==> src/rtl/reg_seq_pkg.sv <==
// ============================================================================
// Module      : reg_seq_pkg
// Description : Shared types for the register sequencing engine: command
//               table entries, error codes, FSM states and REG_BUS structs.
// Revision    : 1.0 - initial release
// ============================================================================
`default_nettype none

package reg_seq_pkg;

    localparam int unsigned c_REG_AW = 32;
    localparam int unsigned c_REG_DW = 32;

    typedef enum logic [1:0] {
        OP_END   = 2'd0,
        OP_WRITE = 2'd1,
        OP_POLL  = 2'd2,
        OP_DELAY = 2'd3
    } reg_seq_op_e;

    typedef enum logic [1:0] {
        ERR_NONE    = 2'd0,
        ERR_BUS     = 2'd1,
        ERR_TIMEOUT = 2'd2,
        ERR_ABORT   = 2'd3
    } reg_seq_err_e;

    typedef enum logic [2:0] {
        ST_IDLE   = 3'd0,
        ST_DECODE = 3'd1,
        ST_BUS    = 3'd2,
        ST_GAP    = 3'd3,
        ST_DELAY  = 3'd4,
        ST_DONE   = 3'd5,
        ST_ERROR  = 3'd6
    } reg_seq_state_e;

    typedef struct packed {
        reg_seq_op_e           op;
        logic [c_REG_AW-1:0]   addr;
        logic [c_REG_DW-1:0]   data;
        logic [c_REG_DW-1:0]   mask;
        logic [3:0]            wstrb;
    } reg_seq_cmd_t;

    typedef struct packed {
        logic [c_REG_AW-1:0]   addr;
        logic                  write;
        logic [c_REG_DW-1:0]   wdata;
        logic [3:0]            wstrb;
        logic                  valid;
    } reg_bus_req_t;

    typedef struct packed {
        logic [c_REG_DW-1:0]   rdata;
        logic                  error;
        logic                  ready;
    } reg_bus_rsp_t;

endpackage

`default_nettype wire

==> src/rtl/reg_seq_engine.sv <==
// ============================================================================
// Module      : reg_seq_engine
// Description : Walks a command table issuing REG_BUS writes, polls and
//               delays, reporting done / error with the failing index.
// Revision    : 1.0 - initial release
// ============================================================================
`default_nettype none

module reg_seq_engine
    import reg_seq_pkg::*;
#(
    parameter int unsigned NumCmds     = 16,
    parameter int unsigned PollTimeout = 1024,
    parameter int unsigned GapCycles   = 4,
    parameter type         reg_req_t   = reg_bus_req_t,
    parameter type         reg_rsp_t   = reg_bus_rsp_t
) (
    input  logic                               clk_i,
    input  logic                               rst_ni,
    input  logic                               start_i,
    input  logic                               abort_i,
    input  reg_seq_cmd_t [NumCmds-1:0]         cmd_i,
    output reg_req_t                           reg_req_o,
    input  reg_rsp_t                           reg_rsp_i,
    output logic                               busy_o,
    output logic                               done_o,
    output logic                               error_o,
    output logic [1:0]                         err_code_o,
    output logic [$clog2(NumCmds+1)-1:0]       cmd_idx_o
);

    localparam int unsigned IdxW    = $clog2(NumCmds + 1);
    localparam int unsigned RdCntW  = $clog2(PollTimeout + 1);
    localparam int unsigned GapW    = $clog2(GapCycles + 2);
    localparam int unsigned GapLast = (GapCycles > 0) ? GapCycles - 1 : 0;

    reg_seq_state_e        state_q, state_d;
    logic [IdxW-1:0]       cmd_idx_q, cmd_idx_d;
    logic [RdCntW-1:0]     read_cnt_q, read_cnt_d;
    logic [31:0]           delay_cnt_q, delay_cnt_d;
    logic [GapW-1:0]       gap_cnt_q, gap_cnt_d;
    reg_seq_err_e          err_code_q, err_code_d;
    logic                  abort_pend_q, abort_pend_d;

    reg_seq_cmd_t          cur_cmd;
    logic [IdxW-1:0]       idx_inc;
    logic [RdCntW-1:0]     rd_inc;
    logic                  poll_match;

    // Explicit compare loop keeps the out-of-table index (NumCmds) harmless.
    always_comb begin
        cur_cmd = '0;
        for (int unsigned i = 0; i < NumCmds; i++) begin
            if (cmd_idx_q == IdxW'(i)) begin
                cur_cmd = cmd_i[i];
            end
        end
    end

    always_comb begin
        idx_inc    = (cmd_idx_q == IdxW'(NumCmds)) ? cmd_idx_q : cmd_idx_q + 1'b1;
        rd_inc     = (read_cnt_q == '1) ? read_cnt_q : read_cnt_q + 1'b1;
        poll_match = ((reg_rsp_i.rdata ^ cur_cmd.data) & cur_cmd.mask) == '0;
    end

    always_comb begin
        state_d      = state_q;
        cmd_idx_d    = cmd_idx_q;
        read_cnt_d   = read_cnt_q;
        delay_cnt_d  = delay_cnt_q;
        gap_cnt_d    = gap_cnt_q;
        err_code_d   = err_code_q;
        abort_pend_d = abort_pend_q;

        case (state_q)
            ST_IDLE, ST_DONE, ST_ERROR: begin
                if (start_i) begin
                    state_d      = ST_DECODE;
                    cmd_idx_d    = '0;
                    err_code_d   = ERR_NONE;
                    abort_pend_d = 1'b0;
                end
            end
            ST_DECODE: begin
                if (abort_i) begin
                    state_d    = ST_ERROR;
                    err_code_d = ERR_ABORT;
                end else if (cmd_idx_q == IdxW'(NumCmds)) begin
                    state_d = ST_DONE;
                end else begin
                    case (cur_cmd.op)
                        OP_WRITE, OP_POLL: begin
                            state_d    = ST_BUS;
                            read_cnt_d = '0;
                        end
                        OP_DELAY: begin
                            if (cur_cmd.data == '0) begin
                                cmd_idx_d = idx_inc;
                            end else begin
                                state_d     = ST_DELAY;
                                delay_cnt_d = cur_cmd.data;
                            end
                        end
                        default: state_d = ST_DONE;
                    endcase
                end
            end
            ST_BUS: begin
                if (reg_rsp_i.ready) begin
                    abort_pend_d = 1'b0;
                    // A pending or simultaneous abort overrides whatever came back.
                    if (abort_i || abort_pend_q) begin
                        state_d    = ST_ERROR;
                        err_code_d = ERR_ABORT;
                    end else if (reg_rsp_i.error) begin
                        state_d    = ST_ERROR;
                        err_code_d = ERR_BUS;
                    end else if (cur_cmd.op == OP_WRITE || poll_match) begin
                        state_d   = ST_DECODE;
                        cmd_idx_d = idx_inc;
                    end else begin
                        read_cnt_d = rd_inc;
                        gap_cnt_d  = '0;
                        if (rd_inc >= RdCntW'(PollTimeout)) begin
                            state_d    = ST_ERROR;
                            err_code_d = ERR_TIMEOUT;
                        end else if (GapCycles == 0) begin
                            state_d = ST_BUS;
                        end else begin
                            state_d = ST_GAP;
                        end
                    end
                end else if (abort_i) begin
                    abort_pend_d = 1'b1;
                end
            end
            ST_GAP: begin
                if (abort_i) begin
                    state_d    = ST_ERROR;
                    err_code_d = ERR_ABORT;
                end else if (gap_cnt_q == GapW'(GapLast)) begin
                    state_d = ST_BUS;
                end else begin
                    gap_cnt_d = gap_cnt_q + 1'b1;
                end
            end
            ST_DELAY: begin
                if (abort_i) begin
                    state_d    = ST_ERROR;
                    err_code_d = ERR_ABORT;
                end else if (delay_cnt_q <= 32'd1) begin
                    delay_cnt_d = '0;
                    state_d     = ST_DECODE;
                    cmd_idx_d   = idx_inc;
                end else begin
                    delay_cnt_d = delay_cnt_q - 32'd1;
                end
            end
            default: state_d = ST_IDLE;
        endcase
    end

    always_ff @(posedge clk_i or negedge rst_ni) begin
        if (!rst_ni) begin
            state_q      <= ST_IDLE;
            cmd_idx_q    <= '0;
            read_cnt_q   <= '0;
            delay_cnt_q  <= '0;
            gap_cnt_q    <= '0;
            err_code_q   <= ERR_NONE;
            abort_pend_q <= 1'b0;
        end else begin
            state_q      <= state_d;
            cmd_idx_q    <= cmd_idx_d;
            read_cnt_q   <= read_cnt_d;
            delay_cnt_q  <= delay_cnt_d;
            gap_cnt_q    <= gap_cnt_d;
            err_code_q   <= err_code_d;
            abort_pend_q <= abort_pend_d;
        end
    end

    // Request decoded from state so an asynchronous reset drops valid at once.
    always_comb begin
        reg_req_o = '0;
        if (state_q == ST_BUS) begin
            reg_req_o.valid = 1'b1;
            reg_req_o.addr  = cur_cmd.addr;
            reg_req_o.write = (cur_cmd.op == OP_WRITE);
            if (cur_cmd.op == OP_WRITE) begin
                reg_req_o.wdata = cur_cmd.data;
                reg_req_o.wstrb = cur_cmd.wstrb;
            end
        end
    end

    always_comb begin
        busy_o     = (state_q == ST_DECODE) || (state_q == ST_BUS) ||
                     (state_q == ST_GAP)    || (state_q == ST_DELAY);
        done_o     = (state_q == ST_DONE);
        error_o    = (state_q == ST_ERROR);
        err_code_o = err_code_q;
        cmd_idx_o  = cmd_idx_q;
    end

endmodule

`default_nettype wire

==> config.mk <==
export PLATFORM = asap7
export DESIGN_NAME = reg_seq_engine
export DESIGN_NICKNAME = d
export VERILOG_FILES = /design/src/rtl/reg_seq_pkg.sv /design/src/rtl/reg_seq_engine.sv
export SDC_FILE = /design/constraint.sdc
export NUM_CORES = 1
export LEC_CHECK = 0
export ABC_AREA = 1
export BUFFER_PORTS_ARGS = -buffer_cell BUFx4_ASAP7_75t_R
export CAP_MARGIN = 20
export CORE_AREA = 1 1 59.6 59.8
export CORNER = WC
export CTS_BUF_LIST = BUFx2_ASAP7_75t_R
export DETAILED_ROUTE_END_ITERATION = 8
export DIE_AREA = 0 0 60.6 60.8
export GPL_ROUTABILITY_DRIVEN = 1
export PLACE_DENSITY = 0.3
export SLEW_MARGIN = 20
export SYNTH_ARGS = -nofsm -noshare
export SYNTH_HDL_FRONTEND = slang
export SYNTH_SLANG_ARGS = --single-unit
==> constraint.sdc <==
# times in ps, capacitances in fF
create_clock -name clk_i -period 935 [get_ports clk_i]
set_input_delay 93.5 -clock clk_i [delete_from_list [all_inputs] [get_ports clk_i]]
set_output_delay 93.5 -clock clk_i [all_outputs]
set_load 2 [all_outputs]
## Yosys cells after proc, flatten, opt, wreduce, memory -nomap -nowiden

Index checks and enable logic that the tools add are counted.

- Magnitude comparators: 2
- Bitwise operators: 2
- Multiplexer cells: 81
- Reductions and logical operators: 25
- $add $sub $neg: 4
- Equal/unequal tests: 50

Operator list:

| cell | count |
|---|---|
| 102-bit two-way mux | 16 |
| 32-bit two-way mux | 6 |
| 11-bit two-way mux | 8 |
| 70-bit two-way mux | 1 |
| 32-bit logical NOT | 2 |
| 32-bit one-hot mux with 2 select lines | 1 |
| 5-bit two-way mux | 12 |
| 3-bit two-way mux | 19 |
| 5-bit by 4-bit equality test with 1-bit output, second input constant | 8 |
| 36-bit two-way mux | 1 |
| 32-bit bitwise AND | 1 |
| 32-bit by 1-bit less-or-equal comparator with 1-bit output, second input constant | 1 |
| 32-bit by 1-bit subtractor with 32-bit output, second input constant | 1 |
| 32-bit XOR | 1 |
| 2-bit != test, second input constant | 14 |
| 11-bit one-hot mux with 2 select lines | 1 |
| 5-bit by 3-bit equality test with 1-bit output, second input constant | 4 |
| 5-bit one-hot mux with 4 select lines | 1 |
| 3-bit one-hot mux with 5 select lines | 1 |
| 2-bit two-way mux | 7 |
| 3-bit one-hot mux with 2 select lines | 2 |
| 12-bit AND reduction | 1 |
| 6-bit AND reduction | 2 |
| 11-bit by 1-bit adder with 11-bit output, second input constant | 1 |
| other kinds (31) | 52 |

- Word-level logic and storage cells: 171
- Flip-flop bits (word level): 57
- Bits of input ports: 1670
- Output and inout port bits: 80

## Longest topological paths before layout

Gate-level depths: netlist (run 1).

- Word-level depth: 26
- Depth in mapped cells: 24
- Depth with buffers taken out: 23

## Worst setup path before layout (run 1)

OpenSTA, ideal clock, no wires.

- Path type: reg2reg
- Start: register cmd_idx_q[2] (netlist: cmd_idx_o[2])
- End: register delay_cnt_q[12]
- Required time: 895.1 ps
- Library setup time: 39.9 ps
- Period minus slack after synthesis: 819.2 ps
- Setup slack: 115.8 ps
- Arrival: 779.3 ps
- Buffers on the path: 5
- Stages on the path, launching flop included: 21
- Cell sequence: DFFASRHQNx1 > AND2x2 > BUFx3 > BUFx3 > BUFx2 > NAND3x1 > OAI21x1 > NOR3x1 > OAI21x1 > OAI21x1 > NAND3x1 > AOI21x1 > INVx1 > OR4x1 > NOR2x1 > NAND2x1 > NOR2x1 > AOI21x1 > BUFx3 > BUFx2 > OAI21x1

- Longest elaborated chain between the ends: 22
- Elaborated cells between the ends (all ways): 44
- Classes of those cells: eq/ne (20); mux (21); reduce/logical (3)

Ends and longest elaborated chain:

| what | RTL line | source |
|---|---|---|
| from (decl) | reg_seq_engine.sv:38 | `logic [IdxW-1:0] cmd_idx_q, cmd_idx_d;` |
| from (signal assigned) | reg_seq_engine.sv:174 | `cmd_idx_q <= cmd_idx_d;` |
| 5-bit logical NOT | reg_seq_engine.sv:54 | `if (cmd_idx_q == IdxW'(i)) begin` |
| 102-bit two-way mux (16 in series) | reg_seq_engine.sv:54 |  |
| 32-bit two-way mux | reg_seq_engine.sv:97 | `if (cur_cmd.data == '0) begin` |
| 32-bit two-way mux | reg_seq_engine.sv:91 | `case (cur_cmd.op)` |
| 32-bit two-way mux | reg_seq_engine.sv:88 | `end else if (cmd_idx_q == IdxW'(NumCmds)) begin` |
| 32-bit two-way mux | reg_seq_engine.sv:85 | `if (abort_i) begin` |
| 32-bit one-hot mux with 2 select lines | reg_seq_engine.sv:75 | `case (state_q)` |
| to (signal assigned) | reg_seq_engine.sv:176 | `delay_cnt_q <= delay_cnt_d;` |
| to (decl) | reg_seq_engine.sv:40 | `logic [31:0] delay_cnt_q, delay_cnt_d;` |

Several ways; a longest one is shown, not always the timed one. The select of a mux whose other input is x is not followed.
A chain may end at the register's enable or synchronous reset.

==> results of run 1 <==
[cell families after synthesis]
logic type	synth area share
flip-flops	0.0577
AND/OR/NAND/NOR	0.469
XOR/XNOR	0.00985
other	0.000117
AO/OA/AOI/OAI	0.340
buffers and inverters	0.123
[sequential cells by signal, indices dropped and copies added, names as in the netlist]
signal / count
state_q: 3
gap_cnt_q: 3
read_cnt_q: 11
abort_pend_q: 1
delay_cnt_q: 32
cmd_idx_o: 5
err_code_o: 2
[power by group through the flow]
stage | clock (uW) | combinational [uW] | sequential, uW
floorplan | 0 | 1330 | 110
global placement | 0 | 2090 | 115
detailed placement | 0 | 2090 | 115
CTS | 38.1 | 2190 | 113
global route | 40.6 | 2340 | 115
finish | 38.0 | 2240 | 114
[layout by cell type (no fill, tap or decap), types with 152 or more instances in the layout]
master / count
BUFx4: 1683
NAND2x1: 693
INVx1: 576
OAI21x1: 284
AOI21x1: 267
AND3x1: 232
AO21x1: 220
NOR2x1: 183
NAND3x1: 157
BUFx2: 152
[through the flow]
| stage | std cells | hold slack [ps] | TNS, ps |
|---|---|---|---|
| after floorplan | 3830 | 65.3 | 0 |
| after global placement | 6192 | 87.9 | -223 |
| after detailed placement | 6192 | 86.8 | -229 |
| after CTS | 6266 | 16.2 | -1475 |
| final | 6331 | 21.9 | -1278 |
| after global routing | 6331 | 10.6 | -4890 |
[worst paths after layout]
| kind | startpoint | to | slack (ps) | depth (start not counted) |
|---|---|---|---|---|
| worst max-delay path | cmd_idx_o[4] | reg_req_o[65] | -35 | 15 |
| worst min-delay path | rst_ni | delay_cnt_q[13] | 22 | 2 |
| worst max register to register | cmd_idx_o[4] | state_q[0] | -26 | 24 |
| worst min register to register | gap_cnt_q[2] | gap_cnt_q[2] | 85 | 1 |
| max in group asynchronous | rst_ni | read_cnt_q[10] | 729 | 3 |
| min in group clk_i | abort_i | gap_cnt_q[2] | 30 | 3 |
[layer usage]
layer	vias to the layer above	part of all wire
M1	16589	-
M2	26707	0.35
M3	3675	0.42
M4	1193	0.14
M5	28	0.088
M6	10	0.0014
M7	-	0.00092
[worst max-delay path, cell delays in order (launching register included)]
cell	delay (ps)
DFFASRHQNx1	112
BUFx6f	42
NAND2x2	28
NOR2x2	25
BUFx6f	34
NAND2x2	30
INVx5	27
BUFx2	40
BUFx4f	28
BUFx12f	32
NAND2x1	33
AND5x1	79
AND5x1	66
AND5x1	61
AOI21x1	29
BUFx6f	42
[cell type report]
cell class	instances	area, um2
clock inverters	7	0.554
inverters	594	26.6
well taps	653	19.0
flip-flops and latches	57	21.6
tie cells	57	2.49
multi-input cells	2857	315
clock buffers	9	0.656
fillers	15362	2820
repair buffers	2097	226
[repair_timing]
item                       in CTS  in global routing
gates resized for setup       319                180
gates cloned                   10                  9
pin swaps                      40                 60
hold buffers                    1                  0
setup endpoints to repair     121                125
setup buffers                  47                 57
hold endpoints to repair       24                  0
==> flow_metrics.py, run 1 <==
metrics = {
    "status": {
        "status": "finished with violations",
        "violations": "setup timing",
    },
    "clocking": {
        "clock_tree.buffer_depth": 2,
        "cts-buffers-inserted": 9,
        "cts.root.buffer_cell": "BUFx2",
        "clk_transition_reported_paths_ps": 70,
        "total_number_of_h_tree_levels": 3,
        "clock-sinks": 57,
        "worst_skew_pair.late_latency_ps": 117,
        "cts_tree": "done",
    },
    "drt": {
        "drc_errors": 0,
        "wl_m2_um": 14600,
        "viasPerCell": 7.61,
        "detailroute.wirelength.m3_um": 17800,
        "detailedRoute.firstIterationViolations": 797,
        "wire_per_inst_um": 6.68,
        "sum_of_routed_wire_length_over_all_layers_um": 42300,
        "vias": 48202,
        "drt_pre_antenna_iters": 4,
        "postRouteAntennaNets": 0,
        "detailroute.wirelength.m4_um": 6060,
    },
    "setup_path": {
        "worst-setup-path-type": "reg -> out",
        "crit_path_end_kind": "output port",
        "cp_max_fo": 27,
        "cp.required_ps": 842,
        "critical_path.startpoint_type": "register",
        "arrival_time_reported_for_the_critical_path_endpoint_ps": 876,
    },
    "placement": {
        "buffer_ports.inserted": 1749,
        "gp_congestion": 0.645,
        "place.detailed.hpwl_um": 38200,
        "dpl_cell_area_um2": 577,
        "dp_worst_setup_slack_ps": -22.7,
    },
    "global_routing": {
        "grt_pass1_vias": 43270,
        "gr-usage-m2": 0.246,
        "grt_use_m4": 0.0964,
        "first_pass_grt_wire_length_um": 50100,
        "grt_start_max_net_pins": 66,
        "busiest_layer": "M2",
        "overflow": 0,
        "grtUsageTotal": 0.130,
        "m3_usage": 0.238,
    },
    "pwr": {
        "power.sequential.fraction": 0.047,
        "fin_total_pwr_uw": 2390,
        "part_of_the_power_in_combinational_logic": 0.937,
        "power.switching_fraction": 0.574,
        "worst_ir_drop_vdd_uv": 1170,
        "intPower_uw": 1010,
        "leakage_uw": 8.70,
        "clock_power_share": 0.016,
        "pwr_density_cell_mw_per_mm2": 3920,
        "net-switching-power_uw": 1370,
    },
    "cells_and_area": {
        "utilization": 0.178,
        "area_delta_synth_final_pct": 63.3,
        "finish.net_count": 7343,
        "antennaDiodeCount": 0,
        "postLayoutCellArea_um2": 611,
        "drive_above_1_share": 0.428,
    },
    "die": {
        "num_rows": 217,
        "ios": 1750,
        "die_height_um": 60.8,
        "core_area_mm2": 0.00343,
        "fp.dieArea_mm2": 0.00368,
        "initial_core_util": 0.109,
        "die_width_um": 60.6,
    },
    "timing": {
        "unrepaired_setup_endpoints_after_global_routing": "yes",
        "final.period_utilization": 1.04,
        "timing.final.setup_violations": 80,
        "clock_skew_ps": 14.4,
        "worst_slew_pin_slew_ps": 225,
        "fmaxAchievable_mhz": 1030,
        "final.setup.worst_slack_ps": -34.5,
        "finalCriticalPeriod_ps": 970,
        "max_transition_viols_final": 0,
        "hold_viol": 0,
        "worst_slew_margin": 0.296,
    },
    "hold_path": {
        "hp-class": "in -> async",
    },
    "synthesis": {
        "yosys-top-cells-area": "NAND2x1, OAI21x1, AOI21x1",
        "synthMostInstantiatedCell": "NAND2x1",
        "ys_ff_latch": 57,
        "mappedNetlistArea_um2": 374,
        "synth_seq_area_share": 0.0577,
        "average_size_of_a_mapped_cell_um2": 0.0992,
        "netlist_top_cells_count": "NAND2x1, INVx1, OAI21x1",
        "yosys_most_used_dff": "DFFASRHQNx1",
        "yosys.area.top_type": "NAND2x1",
        "cells_after_synthesis": 3774,
        "synth_largest_type_area_fraction": 0.174,
        "synth_cell_type_count": 38,
        "synth-warning-count": 1,
        "async_set_or_reset_register_ratio_after_synthesis": 1.00,
    },
    "run": {
        "drv.max_cap_violation_count": 0,
    },
}
Power figures use the tool's default switching activity.
==> inputs of run 2 (changes only) <==
Settings changed: CORE_AREA 1 1 59.6 59.8 to 1 1 58.1 58.3, DIE_AREA 0 0 60.6 60.8 to 0 0 59.1 59.3.
==> run 2 against run 1 <==
  * The flow still finishes with violations (setup timing)
  * Routed wire length is 1.5% lower
  * Maximum frequency is 1.3% lower
  * First-iteration DRC count is 7.7% lower
  * Critical endpoint is now reg_req_o[4]
  * Largest power group unchanged
  * Highest routed layer unchanged
==> flow_metrics.py, run 2 (synthesis results as in run 1) <==
metrics = {
    "timing": {
        "final.period_utilization": 1.05,
        "hold_viol": 0,
        "fmaxAchievable_mhz": 1020,
        "clock_skew_ps": 10.9,
        "timing.final.setup_violations": 85,
        "max_transition_viols_final": 0,
        "worst_slew_margin": 0.258,
        "hold_ws_ps": 26.0,
        "finalCriticalPeriod_ps": 983,
        "unrepaired_setup_endpoints_after_global_routing": "yes",
        "worst_slew_pin_slew_ps": 238,
        "final.setup.worst_slack_ps": -47.5,
    },
    "setup_path": {
        "kind_of_cell_with_the_highest_combined_delay_on_the_critical_path": "simple AND/OR/NAND/NOR gates",
        "crit_path_cell_trace": "BUFx3 -> INVx3 -> BUFx3 -> NOR2x2 -> BUFx6f -> BUFx10 -> AND3x2 -> AOI211x1 -> AND4x1 -> NAND2x1 -> NOR3x1 -> OAI21x1 -> AND3x4 -> BUFx6f -> OA21x2 -> OA21x2 -> BUFx6f",
        "cpPeakStageDelay_ps": 106,
        "critical_path_buf_inv_count": 7,
        "arrival_time_reported_for_the_critical_path_endpoint_ps": 889,
        "cp.required_ps": 842,
        "worst-setup-path-type": "reg -> out",
        "cp_max_fo": 21,
        "crit_path_end_kind": "output port",
        "cpMostUsedCell": "BUFx6f",
        "cell_with_the_largest_stage_delay_on_the_worst_path": "DFFASRHQNx1",
        "critical_path.startpoint_type": "register",
    },
    "die": {
        "core_area_mm2": 0.00325,
        "die_height_um": 59.3,
        "initial_core_util": 0.115,
        "ios": 1750,
        "fp.dieArea_mm2": 0.00350,
        "num_rows": 211,
        "die_width_um": 59.1,
    },
    "status": {
        "violations": "setup timing",
        "status": "finished with violations",
    },
    "cells_and_area": {
        "finish.net_count": 7410,
        "layout.cells.most_common": "BUFx4",
        "drive_above_1_share": 0.433,
        "largest_register_ff_count": 32,
        "area_delta_synth_final_pct": 63.8,
        "antennaDiodeCount": 0,
        "final-seq-area_um2": 21.6,
        "multiInputGateArea_um2": 313,
        "final_cell_mix": "BUFx4, NAND2x1, INVx1",
        "largest_register": "delay_cnt_q",
        "final_cell_count_no_fill": 6380,
        "filler_cell_count": 14917,
    },
    "global_routing": {
        "grt_start_max_net_pins": 66,
        "grtUsageTotal": 0.136,
        "overflow": 0,
        "first_pass_grt_wire_length_um": 49700,
        "grt_pass1_vias": 43251,
    },
    "drt": {
        "vias": 49010,
        "detailroute.wirelength.m3_um": 17200,
        "sum_of_routed_wire_length_over_all_layers_um": 41700,
        "wl_m2_um": 14700,
        "drt_pre_antenna_iters": 6,
        "detailroute.wirelength.m4_um": 5650,
        "postRouteAntennaNets": 0,
        "detailedRoute.firstIterationViolations": 736,
        "drc_errors": 0,
        "viasPerCell": 7.68,
        "highest_layer": "M7",
        "wire_per_inst_um": 6.54,
    },
    "placement": {
        "post-place-cells": 6238,
        "gp_congestion": 0.649,
        "place.detailed.hpwl_um": 37600,
        "buffer_ports.inserted": 1749,
    },
    "clocking": {
        "clock-sinks": 57,
        "cts-buffers-inserted": 9,
        "total_number_of_h_tree_levels": 3,
        "cts.root.buffer_cell": "BUFx2",
        "clock_tree.buffer_depth": 2,
        "cts_tree": "done",
        "clk_transition_reported_paths_ps": 58,
        "worst_skew_pair.late_latency_ps": 114,
    },
    "hold_path": {
        "hp-class": "in -> reg",
    },
    "pwr": {
        "pwr_density_cell_mw_per_mm2": 3980,
        "leakage_uw": 8.65,
        "worst_ir_drop_vdd_uv": 1860,
    },
    "run": {
        "drv.max_cap_violation_count": 0,
    },
}
run 2: cell count changes in the layout (fill, tap and decap cells not counted), sizes merged:
cell     before   now
BUF        2106  2174
INV         601   599
CKINVDC       0     1
run 2: through the flow:
step / setup TNS (ps) / setup WS, ps / cell area, um2 / utilization / power (uW)
after floorplan: 0 / 116 / 377 / - / 1440
after global placement: -79.8 / -16.2 / 583 / 0.180 / 2250
after detailed placement: -37.3 / -17.2 / 583 / 0.180 / 2250
after CTS: -2186 / -63.7 / 608 / 0.187 / 2450
after global routing: -5770 / -83.7 / 613 / 0.189 / 2550
final: -1942 / -47.5 / 613 / 0.189 / 2440
run 2: final cells by class:
type | instances | area share
Clock inverter | 6 | 0.000666
Timing Repair Buffer | 2164 | 0.374
Clock buffer | 10 | 0.00119
Inverter | 594 | 0.0436
Multi-Input combinational cell | 2857 | 0.511
Tap cell | 635 | 0.0302
Tie cell | 57 | 0.00407
Sequential cell | 57 | 0.0352
run 2: worst reg2reg max path: stages, from the launching register on:
cell and delay (ps):
DFFASRHQNx1 105, BUFx2 39, INVx2 16, NOR3x2 30
BUFx2 48, BUFx4f 62, NAND3x1 92, NAND2x1 38
NOR3x1 34, OAI21x1 45, OAI21x1 29, NAND3x1 30
AOI21x1 32, NAND2x1 45, AOI21x1 32, NOR2x1 24
NAND2x1 18, NOR2x1 19, NAND2x1 18, OAI21x1 46
BUFx3 44, AOI21x1 23, BUFx3 42, OAI21x1 19
run 2: report_power, final:
part | switching, uW | internal, uW | leakage, uW
Combinational | 1320 | 963 | 8.51
Clock | 26.0 | 10.2 | 0.0151
Sequential | 28.5 | 85.3 | 0.122
Total | 1370 | 1060 | 8.65
run 2: metal layers:
layer / track usage / up-vias
M2: 0.262 / 27335
M4: 0.0932 / 1152
M1: - / 16722
M6: 0.000929 / 6
M3: 0.242 / 3769
M7: 0.000515 / -
M5: 0.0775 / 26
run 2: path summary, 6_finish.rpt:
| path | startpoint | end | slack, ps | cells after the start |
|---|---|---|---|---|
| worst max register to register | cmd_idx_o[4] | gap_cnt_q[1] | -28 | 23 |
| worst max-delay path | cmd_idx_o[0] | reg_req_o[4] | -48 | 17 |
| max in group asynchronous | rst_ni | state_q[1] | 715 | 4 |
| min in group asynchronous | rst_ni | delay_cnt_q[19] | 34 | 3 |
| worst min-delay path | abort_i | gap_cnt_q[2] | 26 | 3 |
| worst min register to register | gap_cnt_q[2] | gap_cnt_q[2] | 84 | 1 |
run 2: repair_timing:
action                                  CTS  global route
pin swaps                                79            33
gates resized for setup                 356            61
setup buffers                            93            20
hold buffers                              1             1
hold endpoints to repair                 19             2
endpoints found under the setup margin  110           125
cloned                                   12             2
